### src/rtl/muldiv_unit_pkg.sv
// Shared types and constants for the multiply/divide engine: operation
// codes, data widths and the operand magnitude helper.
package muldiv_unit_pkg;

    localparam int DATA_W   = 32;
    localparam int DIV_ITER = 32;
    localparam int CNT_W    = 5;

    typedef enum logic [1:0] {
        MD_OP_MULT  = 2'd0,
        MD_OP_MULTU = 2'd1,
        MD_OP_DIV   = 2'd2,
        MD_OP_DIVU  = 2'd3
    } md_op_e;

    // Absolute value when the operand is treated as signed; raw value otherwise.
    function automatic logic [DATA_W-1:0] operand_mag(input logic [DATA_W-1:0] v,
                                                      input logic              is_signed);
        operand_mag = (is_signed && v[DATA_W-1]) ? (32'd0 - v) : v;
    endfunction

endpackage

### src/rtl/muldiv_unit_if.sv
// Request/result bundle between the execute stage and the multiply/divide engine.
interface muldiv_unit_if;
    import muldiv_unit_pkg::*;

    logic              flush;
    logic              start;
    logic [1:0]        md_op;
    logic [DATA_W-1:0] operand_1;
    logic [DATA_W-1:0] operand_2;
    logic              stall_req;
    logic              done;
    logic [DATA_W-1:0] hi;
    logic [DATA_W-1:0] lo;

    modport slave (
        input  flush, start, md_op, operand_1, operand_2,
        output stall_req, done, hi, lo
    );

    modport master (
        output flush, start, md_op, operand_1, operand_2,
        input  stall_req, done, hi, lo
    );

endinterface

### src/rtl/muldiv_unit_divider_core.sv
// Iterative radix-2 restoring divider on unsigned magnitudes. The step result is
// exposed combinationally so the final quotient is usable on the last iteration edge.
module divider_core
    import muldiv_unit_pkg::*;
(
    input  logic              clk,
    input  logic              rst,
    input  logic              abort_i,
    input  logic              start_i,
    input  logic [DATA_W-1:0] dividend_i,
    input  logic [DATA_W-1:0] divisor_i,
    output logic [DATA_W-1:0] quotient_o,
    output logic [DATA_W-1:0] remainder_o,
    output logic              valid_o
);

    logic              busy_q;
    logic [CNT_W-1:0]  cnt_q;
    logic [DATA_W-1:0] rem_q;
    logic [DATA_W-1:0] quo_q;
    logic [DATA_W-1:0] dvs_q;

    logic [DATA_W:0]   shifted_s;
    logic [DATA_W:0]   diff_s;
    logic [DATA_W-1:0] rem_d;
    logic [DATA_W-1:0] quo_d;

    // One shift-subtract step; bit 32 of the difference is the borrow.
    always_comb begin
        shifted_s = {rem_q, quo_q[DATA_W-1]};
        diff_s    = shifted_s - {1'b0, dvs_q};
        rem_d     = shifted_s[DATA_W-1:0];
        quo_d     = {quo_q[DATA_W-2:0], 1'b0};
        if (!diff_s[DATA_W]) begin
            rem_d = diff_s[DATA_W-1:0];
            quo_d = {quo_q[DATA_W-2:0], 1'b1};
        end else begin
            rem_d = shifted_s[DATA_W-1:0];
        end
    end

    assign quotient_o  = quo_d;
    assign remainder_o = rem_d;
    assign valid_o     = busy_q && (cnt_q == CNT_W'(DIV_ITER - 1));

    // Load, iterate and abort control for the partial remainder registers.
    always_ff @(posedge clk) begin
        if (rst) begin
            busy_q <= 1'b0;
            cnt_q  <= '0;
            rem_q  <= '0;
            quo_q  <= '0;
            dvs_q  <= '0;
        end else if (abort_i) begin
            busy_q <= 1'b0;
        end else if (start_i) begin
            busy_q <= 1'b1;
            cnt_q  <= '0;
            rem_q  <= '0;
            quo_q  <= dividend_i;
            dvs_q  <= divisor_i;
        end else if (busy_q) begin
            rem_q  <= rem_d;
            quo_q  <= quo_d;
            cnt_q  <= cnt_q + 5'd1;
            busy_q <= !valid_o;
        end else begin
            busy_q <= 1'b0;
        end
    end

endmodule

### src/rtl/muldiv_unit.sv
// Execute-stage MULT/MULTU/DIV/DIVU engine producing HI/LO, with a stall request
// that holds the issuing instruction until the result is committed.
module muldiv_unit
    import muldiv_unit_pkg::*;
(
    input  logic          clk,
    input  logic          rst,
    muldiv_unit_if.slave  md
);

    typedef enum logic [2:0] {
        S_IDLE  = 3'd0,
        S_MUL   = 3'd1,
        S_DIV   = 3'd2,
        S_DZERO = 3'd3,
        S_DONE  = 3'd4
    } state_e;

    state_e            state_q, state_d;
    md_op_e            op_q;
    logic [DATA_W-1:0] a_q, b_q;
    logic [DATA_W-1:0] hi_q, hi_d, lo_q, lo_d;
    logic              done_q, done_d;

    logic              issue_s;
    logic              in_signed_div_s;
    logic              div_start_s;
    logic [DATA_W-1:0] div_quo_s, div_rem_s, fix_quo_s, fix_rem_s;
    logic              div_valid_s;
    logic [2*DATA_W-1:0] ext_a_s, ext_b_s, prod_s;

    assign issue_s         = (state_q == S_IDLE) && md.start && !md.flush;
    assign in_signed_div_s = (md.md_op == MD_OP_DIV);
    assign div_start_s     = issue_s && md.md_op[1] && (md.operand_2 != 32'd0);

    divider_core u_div (
        .clk         (clk),
        .rst         (rst),
        .abort_i     (md.flush),
        .start_i     (div_start_s),
        .dividend_i  (operand_mag(md.operand_1, in_signed_div_s)),
        .divisor_i   (operand_mag(md.operand_2, in_signed_div_s)),
        .quotient_o  (div_quo_s),
        .remainder_o (div_rem_s),
        .valid_o     (div_valid_s)
    );

    // Low 64 bits of a two's-complement product are correct once operands are sign-extended.
    assign ext_a_s   = (op_q == MD_OP_MULT) ? {{DATA_W{a_q[DATA_W-1]}}, a_q} : {32'd0, a_q};
    assign ext_b_s   = (op_q == MD_OP_MULT) ? {{DATA_W{b_q[DATA_W-1]}}, b_q} : {32'd0, b_q};
    assign prod_s    = ext_a_s * ext_b_s;
    assign fix_quo_s = ((op_q == MD_OP_DIV) && (a_q[DATA_W-1] ^ b_q[DATA_W-1])) ? (32'd0 - div_quo_s) : div_quo_s;
    assign fix_rem_s = ((op_q == MD_OP_DIV) && a_q[DATA_W-1]) ? (32'd0 - div_rem_s) : div_rem_s;

    // Next-state and result commit; flush from any busy state drops the result.
    always_comb begin
        state_d = state_q;
        hi_d    = hi_q;
        lo_d    = lo_q;
        done_d  = 1'b0;
        case (state_q)
            S_IDLE: begin
                if (issue_s) begin
                    if (!md.md_op[1])                  state_d = S_MUL;
                    else if (md.operand_2 == 32'd0)    state_d = S_DZERO;
                    else                               state_d = S_DIV;
                end else begin
                    state_d = S_IDLE;
                end
            end
            S_MUL: begin
                if (md.flush) begin
                    state_d = S_IDLE;
                end else begin
                    state_d = S_DONE;
                    hi_d    = prod_s[2*DATA_W-1:DATA_W];
                    lo_d    = prod_s[DATA_W-1:0];
                    done_d  = 1'b1;
                end
            end
            S_DZERO: begin
                if (md.flush) begin
                    state_d = S_IDLE;
                end else begin
                    state_d = S_DONE;
                    hi_d    = a_q;
                    lo_d    = 32'hFFFF_FFFF;
                    done_d  = 1'b1;
                end
            end
            S_DIV: begin
                if (md.flush) begin
                    state_d = S_IDLE;
                end else if (div_valid_s) begin
                    state_d = S_DONE;
                    hi_d    = fix_rem_s;
                    lo_d    = fix_quo_s;
                    done_d  = 1'b1;
                end else begin
                    state_d = S_DIV;
                end
            end
            S_DONE:  state_d = S_IDLE;
            default: state_d = S_IDLE;
        endcase
    end

    // State, captured operands and registered results.
    always_ff @(posedge clk) begin
        if (rst) begin
            state_q <= S_IDLE;
            op_q    <= MD_OP_MULT;
            a_q     <= '0;
            b_q     <= '0;
            hi_q    <= '0;
            lo_q    <= '0;
            done_q  <= 1'b0;
        end else begin
            state_q <= state_d;
            hi_q    <= hi_d;
            lo_q    <= lo_d;
            done_q  <= done_d;
            if (issue_s) begin
                op_q <= md_op_e'(md.md_op);
                a_q  <= md.operand_1;
                b_q  <= md.operand_2;
            end
        end
    end

    assign md.stall_req = issue_s || (state_q == S_MUL) || (state_q == S_DIV) || (state_q == S_DZERO);
    assign md.done      = done_q;
    assign md.hi        = hi_q;
    assign md.lo        = lo_q;

endmodule

### src/flat_wrapper.sv
// flat-port wrapper written by rule: the top's interface ports become plain ports
module muldiv_unit_flat import muldiv_unit_pkg::*;
  (clk, rst, md_flush, md_start, md_md_op, md_operand_1, md_operand_2, md_stall_req, md_done, md_hi, md_lo);
  muldiv_unit_if md_i ();
  input  logic clk;
  input  logic rst;
  input wire logic [$bits(md_i.flush)-1:0] md_flush;
  input wire logic [$bits(md_i.start)-1:0] md_start;
  input wire logic [$bits(md_i.md_op)-1:0] md_md_op;
  input wire logic [$bits(md_i.operand_1)-1:0] md_operand_1;
  input wire logic [$bits(md_i.operand_2)-1:0] md_operand_2;
  output wire logic [$bits(md_i.stall_req)-1:0] md_stall_req;
  output wire logic [$bits(md_i.done)-1:0] md_done;
  output wire logic [$bits(md_i.hi)-1:0] md_hi;
  output wire logic [$bits(md_i.lo)-1:0] md_lo;
  assign md_i.flush = md_flush;
  assign md_i.start = md_start;
  assign md_i.md_op = md_md_op;
  assign md_i.operand_1 = md_operand_1;
  assign md_i.operand_2 = md_operand_2;
  assign md_stall_req = md_i.stall_req;
  assign md_done = md_i.done;
  assign md_hi = md_i.hi;
  assign md_lo = md_i.lo;
  muldiv_unit u_core (.clk(clk), .rst(rst), .md(md_i));
endmodule
### config.mk
export PLATFORM = asap7
export DESIGN_NAME = muldiv_unit_flat
export DESIGN_NICKNAME = d
export VERILOG_FILES = /design/src/rtl/muldiv_unit_pkg.sv /design/src/rtl/muldiv_unit_if.sv /design/src/rtl/muldiv_unit_divider_core.sv /design/src/rtl/muldiv_unit.sv /design/src/flat_wrapper.sv
export SDC_FILE = /design/constraint.sdc
export NUM_CORES = 2
export LEC_CHECK = 0
export BUFFER_PORTS_ARGS = -buffer_cell BUFx2_ASAP7_75t_R
export CORE_AREA = 1 1 46.2 46.4
export CORNER = BC
export DETAILED_ROUTE_END_ITERATION = 10
export DIE_AREA = 0 0 47.2 47.4
export GPL_TIMING_DRIVEN = 0
export REMOVE_ABC_BUFFERS = 1
export SLEW_MARGIN = 0
export SYNTH_ARGS = -nofsm -noshare
export SYNTH_HDL_FRONTEND = slang
export SYNTH_SLANG_ARGS = --single-unit
### constraint.sdc
# times in ps, capacitances in fF
create_clock -name clk -period 1190 [get_ports clk]
set_input_delay 297.5 -clock clk [delete_from_list [all_inputs] [get_ports clk]]
set_output_delay 297.5 -clock clk [all_outputs]
set_load 2 [all_outputs]
=== Word level (Yosys, flattened, before mapping) ===
Cells that the tools add are included.
W data, S select, Z words.

* Add/subtract/negate cells: 6
* Reductions and logical operators: 25
* Eq/ne operators: 10
* Bitwise logic cells: 2
* Multipliers: 1
* Muxes and demuxes: 37

{| class="wikitable"
|+ Operators by type and width
! kind !! count
|-
| $mux W32 || 17
|-
| $pmux W32 S3 || 2
|-
| $mux W64 || 2
|-
| $sub A1 B32 Y32 const A || 4
|-
| $mul A64 B64 Y64 || 1
|-
| $sub A33 B32 Y33 || 1
|-
| $logic_not A32 Y1 || 1
|-
| $reduce_bool A32 Y1 || 1
|-
| $mux W3 || 5
|-
| $mux W5 || 2
|-
| $logic_and A1 B1 Y1 || 9
|-
| $pmux W3 S3 || 1
|-
| $ne A2 B2 Y1 const B || 4
|-
| $mux W1 || 7
|-
| $eq A3 B2 Y1 const B || 2
|-
| $add A5 B1 Y5 const B || 1
|-
| $eq A5 B5 Y1 const B || 1
|-
| $reduce_and A5 Y1 || 1
|-
| $eq A2 B2 Y1 const B || 2
|-
| $reduce_and A2 Y1 || 2
|-
| $reduce_or A2 Y1 || 2
|-
| $eq A3 B1 Y1 const B || 1
|-
| $logic_not A3 Y1 || 1
|-
| $logic_or A1 B1 Y1 || 3
|-
| 7 further kinds || 8
|}

* Register bits after elaboration: 236
* Output and inout bits: 66

=== Logic depth before layout (Yosys ltp) ===
* Depth after elaboration: 7
* Gate-level depth with buffers: 43

=== Hierarchy ===
A second synthesis with hierarchy kept.

* Cells, all modules: 8188
* Area total of the unflattened synthesis: 899.149 um^2

{| class="wikitable"
|+ By module, submodules not included
! module !! instances !! cells an instance !! area an instance (um^2)
|-
| muldiv_unit || 1 || 7310 || 787.466
|-
| divider_core || 1 || 878 || 111.683
|}

=== Least setup slack after synthesis ===
Ideal clock, no wire load.

* Kind: flip-flop to flip-flop
* Start point: register u_core.op_q[0]
* End point: register u_core.hi_q[31], in the netlist u_core.md.hi[31]
* Buffers on the path: 8
* Library setup time: 14.4 ps
* Arrival time: 1145.3 ps
* Cell stages (with the launch flop): 40
* Required time: 1175.6 ps
* Period minus slack after synthesis: 1159.7 ps
* Setup slack: 30.3 ps
* Cell sequence: DFFHQNx1 -> BUFx2 -> NAND2x1 -> BUFx2 -> BUFx2 -> BUFx2 -> BUFx2 -> BUFx2 -> BUFx2 -> BUFx2 -> OR3x1 -> INVx1 -> FAx1 -> INVx1 -> FAx1 -> XOR2x2 -> XNOR2x2 -> FAx1 -> (+4 left out) -> FAx1 -> INVx1 -> FAx1 -> INVx1 -> FAx1 -> XNOR2x2 -> XNOR2x2 -> XNOR2x2 -> XNOR2x2 -> XNOR2x2 -> XNOR2x2 -> XNOR2x2 -> XNOR2x2 -> XNOR2x2 -> XNOR2x2 -> XNOR2x2 -> XNOR2x2 -> OAI22x1

* Longest elaborated chain between the ends: 6
* Elaborated cells between the ends (all ways): 11
* Classes of those cells: mul (1); eq/ne (1); mux (7); reduce/logical (2)

{| class="wikitable"
|+ Ends and longest elaborated chain
! element !! RTL line !! text
|-
| from (decl) || muldiv_unit.sv:20 || <nowiki>md_op_e op_q;</nowiki>
|-
| from (signal assigned) || muldiv_unit.sv:124 || <nowiki>op_q <= md_op_e'(md.md_op);</nowiki>
|-
| parallel branches: the longest is 5 deep, another holds $mul A64 B64 Y64 || - ||
|-
| $pmux W32 S3 * || muldiv_unit.sv:61 || <nowiki>case (state_q)</nowiki>
|-
| to (signal assigned) || muldiv_unit.sv:120 || <nowiki>hi_q <= hi_d;</nowiki>
|-
| to (decl) || muldiv_unit.sv:22 || <nowiki>logic [DATA_W-1:0] hi_q, hi_d, lo_q, lo_d;</nowiki>
|}

Every way passes the cells marked *. The select of a mux whose other input is x is not followed.
A chain may end at the register's enable or synchronous reset.

=== Worst setup path in the final report ===
* Start point: register u_core.b_q[31]
* End point: register u_core.hi_q[20], in the netlist u_core.md.hi[20]

* Longest elaborated chain between the ends: 4

{| class="wikitable"
|+ Ends and longest elaborated chain
! element !! RTL line !! text
|-
| from (decl) || muldiv_unit.sv:21 || <nowiki>logic [DATA_W-1:0] a_q, b_q;</nowiki>
|-
| from (signal assigned) || muldiv_unit.sv:126 || <nowiki>b_q <= md.operand_2;</nowiki>
|-
| $mux W64 || muldiv_unit.sv:50 || <nowiki>assign ext_b_s = (op_q == MD_OP_MULT) ? {{DATA_W{b_q[DATA_W-1]}}, b_q} : {32'd0, b_q};</nowiki>
|-
| $mul A64 B64 Y64 || muldiv_unit.sv:51 || <nowiki>assign prod_s = ext_a_s * ext_b_s;</nowiki>
|-
| $mux W32 || muldiv_unit.sv:72 || <nowiki>if (md.flush) begin</nowiki>
|-
| $pmux W32 S3 || muldiv_unit.sv:61 ||
|}

Every way passes these cells. The select of a mux whose other input is x is not followed.

==> reports/results.txt <==
Design Area, Final -> 947 um^2
post-CTS sizing -> 0
CORE AREA -> 0.00204 mm^2
area grow syn2layout -> 3.66%
Clk pin slew, worst setup/hold paths -> 16 ps
clk buf depth -> 3
DP Area -> 937 um^2
Setup Viol. Count Final -> 0
CTS root buf -> BUFx16f
CP most frequent cell -> FAx1
num rows -> 167
Crit. path cell count -> 30
clock share of power -> 5.9%
worst skew pair latency -> 62 ps
internal power -> 2.63 mW
endpoint class of the critical path -> flop
worst flop-to-flop path startpoint -> u_core.b_q[31]
fin nets -> 9487
area of the mapped netlist -> 913 um^2
Syn Area/Cell -> 0.109 um^2
post-cts hold buffer count -> 0
die area -> 0.00224 mm^2
Placed Cells -> 8590
Vias per Instance -> 7.46
share of cells above drive strength 1 -> 28.3%
DP HPWL -> 19900 um
pre-CTS WS -> -68.7 ps
Die H -> 47.4 um
first-pass GRT wire length -> 35500 um
CP Launch Type -> flop
fmax -> 862 MHz
drt wl/cell -> 2.72 um
max-slew violations -> 0
CP top delay family -> adder cells
Routed Wire Length -> 23500 um
Mapped Cells -> 8360
Max-Cap Viols -> 0
I/O Buffers -> 135
WL M4 -> 2520 um
post-synthesis sequential area ratio -> 7.54%
P_sw -> 2.55 mW
Design Power -> 5.18 mW
Syn. warnings -> 1
RR Endpoint -> u_core.md.hi[20]
hold endpoint -> u_core.md.lo[29]
GRT Overall Usage -> 12.6%
slowest CP cell -> FAx1
Tcrit/Tclk final -> 97.5%
Reg2Reg Depth -> 30
first-pass iteration count of the detailed router -> 6
setup ws final -> 29.5 ps
RSZ-0062 raised after global routing -> false
Netlist cell types -> 38
CTS tree -> built
Sw Share -> 49.3%
Antenna Cells -> 0
Routed Antenna Nets -> 0
worst hold path type -> reg2reg
Pwr Density -> 5470 mW/mm^2
worst path bufs/invs -> 8
Yosys reg bits -> 236
CP max stage delay -> 137 ps
clk_skew -> 6.23 ps
die width -> 47.2 um
Starting Density -> 44.9%
crit path max fanout -> 17
DRT iter0 DRCs -> 1560
largest net degree at the start of global routing -> 69
Slew headroom -> 0.0397%
GRT Residual Overflow -> 0
vias in the first global route -> 60300
H-tree depth -> 1
r2r setup slk -> 30 ps
Flop pwr share -> 8.1%
measured slew at the worst slew-check pin -> 320 ps
via count -> 64400
critical path required time -> 1242 ps
I/O pins -> 136
hold depth -> 1
Worst EP arrival -> 1212 ps
crit path kind -> reg2reg
power share of the combinational group -> 86.0%
total CTS buffers -> 15
static power due to leakage -> 739 nW
GPL Wtd Cong -> 0.618
Period minus WS final -> 1160 ps
Final Hold Vio Count -> 0
DRC -> 0
status -> completed
HP Start -> u_core.md.lo[29]
WL M3 -> 12100 um
non-filler cells, final -> 8629
routed length on M2 -> 8380 um
Peak supply drop -> 4.81 mV
clk sinks -> 236
-- logic make-up (layout without fill, tap and decap cells) --
logic type	count (synthesis)	in the layout	share of synthesized area, %
AOI/OAI and AO/OA	871	871	11.0
xor gates and xnor gates	873	873	15.3
adders and majority gates	1435	1435	30.3
buffers and inverters	2756	2606	14.6
DFF	236	236	7.54
and+or+nand+nor	2189	2190	21.2
-- sequential cells by signal, summed over array words and instances (netlist names), 2 cells and up --
signal              cells
u_core.u_div.dvs_q     32
u_core.u_div.cnt_q      5
u_core.a_q             32
u_core.state_q          3
u_core.u_div.quo_q     32
u_core.op_q             2
u_core.md.lo           32
u_core.b_q             32
u_core.md.hi           32
u_core.u_div.rem_q     32
-- through the flow --
stage	setup TNS, ps	hold WS, ps	utilization, %
after detailed placement	-468	40.2	46.0
after global routing	0	42.5	46.5
after global placement	-31112	40.6	44.4
after CTS	0	41.1	46.5
final	0	40.6	46.5
after floorplan	-5349	38.8	-
-- worst max-delay path by stage --
stage,end,start
6_report,u_core.md.hi[20],u_core.b_q[31]
3_3_place_gp,u_core.md.hi[26],u_core.op_q[0]
4_1_cts,u_core.md.hi[31],u_core.op_q[0]
2_1_floorplan,u_core.md.hi[26],u_core.op_q[0]
3_5_place_dp,u_core.md.hi[26],u_core.op_q[0]
5_1_grt,u_core.md.hi[26],u_core.op_q[0]
-- cell type report --
type / count / area (um^2)
Clock buffer: 18 / 6.79
Clock inverter: 8 / 1.31
Multi-Input combinational cell: 5369 / 711
Inverter: 2313 / 101
Fill cell: 10700 / 1090
Timing Repair Buffer: 267 / 44.7
Sequential cell: 236 / 69.3
Tap cell: 418 / 12.2
-- power groups by stage --
stage | registers, mW | clock network [mW] | logic, mW
floorplan | 0.462 | 0 | 3.87
global route | 0.421 | 0.314 | 4.62
finish | 0.420 | 0.305 | 4.45
detailed placement | 0.429 | 0 | 4.42
CTS | 0.419 | 0.306 | 4.44
global placement | 0.504 | 0 | 4.32
-- routing by layer --
layer / vias to the layer above / GRT usage (%) / share of wire [%]
M1: 21600 / - / -
M2: 38200 / 30.4 / 36
M3: 4271 / 27.0 / 52
M4: 280 / 2.36 / 11
M5: 14 / 1.44 / 2.0
M6: 4 / 0 / 0.038
M7: - / 0.0147 / 0.013
-- cells in the final DEF (no fill, tap or decap), drive strengths merged, types with 222 or more instances in the layout --
master / instances
OR2: 242
BUF: 285
INV: 2319
DFFHQN: 236
NOR2: 1069
AND2: 222
FA: 1215
NAND2: 266
XOR2: 256
XNOR2: 617
-- cells in the mapped netlist --
| cell type | n | area share, % |
|---|---|---|
| OR2x2 | 242 | 2.3 |
| OA21x2 | 206 | 2.3 |
| BUFx2 | 443 | 3.5 |
| AO31x2 | 4 | 0.10 |
| OR5x1 | 7 | 0.089 |
| OA22x2 | 5 | 0.080 |
| OAI22x1 | 3 | 0.048 |
| OA211x2 | 195 | 2.5 |
| OA33x2 | 1 | 0.016 |
| INVx1 | 2313 | 11 |
| MAJx2 | 220 | 3.2 |
| XNOR2x2 | 617 | 11 |
| FAx1 | 1215 | 27 |
| NOR2x1 | 1069 | 10 |
| AO21x1 | 183 | 1.8 |
| AND3x1 | 130 | 1.2 |
| AOI211x1 | 21 | 0.40 |
| AND4x1 | 17 | 0.19 |
| AOI22x1 | 6 | 0.096 |
| AND5x1 | 10 | 0.13 |
| NAND2x1 | 264 | 2.5 |
| OA31x2 | 16 | 0.38 |
| AND2x2 | 222 | 2.1 |
| NAND3x1 | 5 | 0.088 |
| AOI221x1 | 6 | 0.13 |
| OR4x1 | 33 | 0.37 |
| AO22x1 | 13 | 0.19 |
| AO221x1 | 57 | 0.91 |
| OAI21x1 | 99 | 1.3 |
| AO32x1 | 8 | 0.10 |
| OA221x2 | 1 | 0.026 |
| NAND2x2 | 1 | 0.016 |
| NOR3x1 | 4 | 0.070 |
| AOI21x1 | 38 | 0.49 |
| XOR2x2 | 256 | 4.5 |
| AO211x2 | 9 | 0.23 |
| OR3x1 | 185 | 1.8 |
| DFFHQNx1 | 236 | 7.5 |
-- what timing repair did --
action / CTS / global route
endpoints found under the setup margin: 15 / 2
gates cloned: 1 / 0
pin swaps: 4 / 5
setup buffers: 3 / 9
Note: power is estimated with default switching activity, not from simulation.
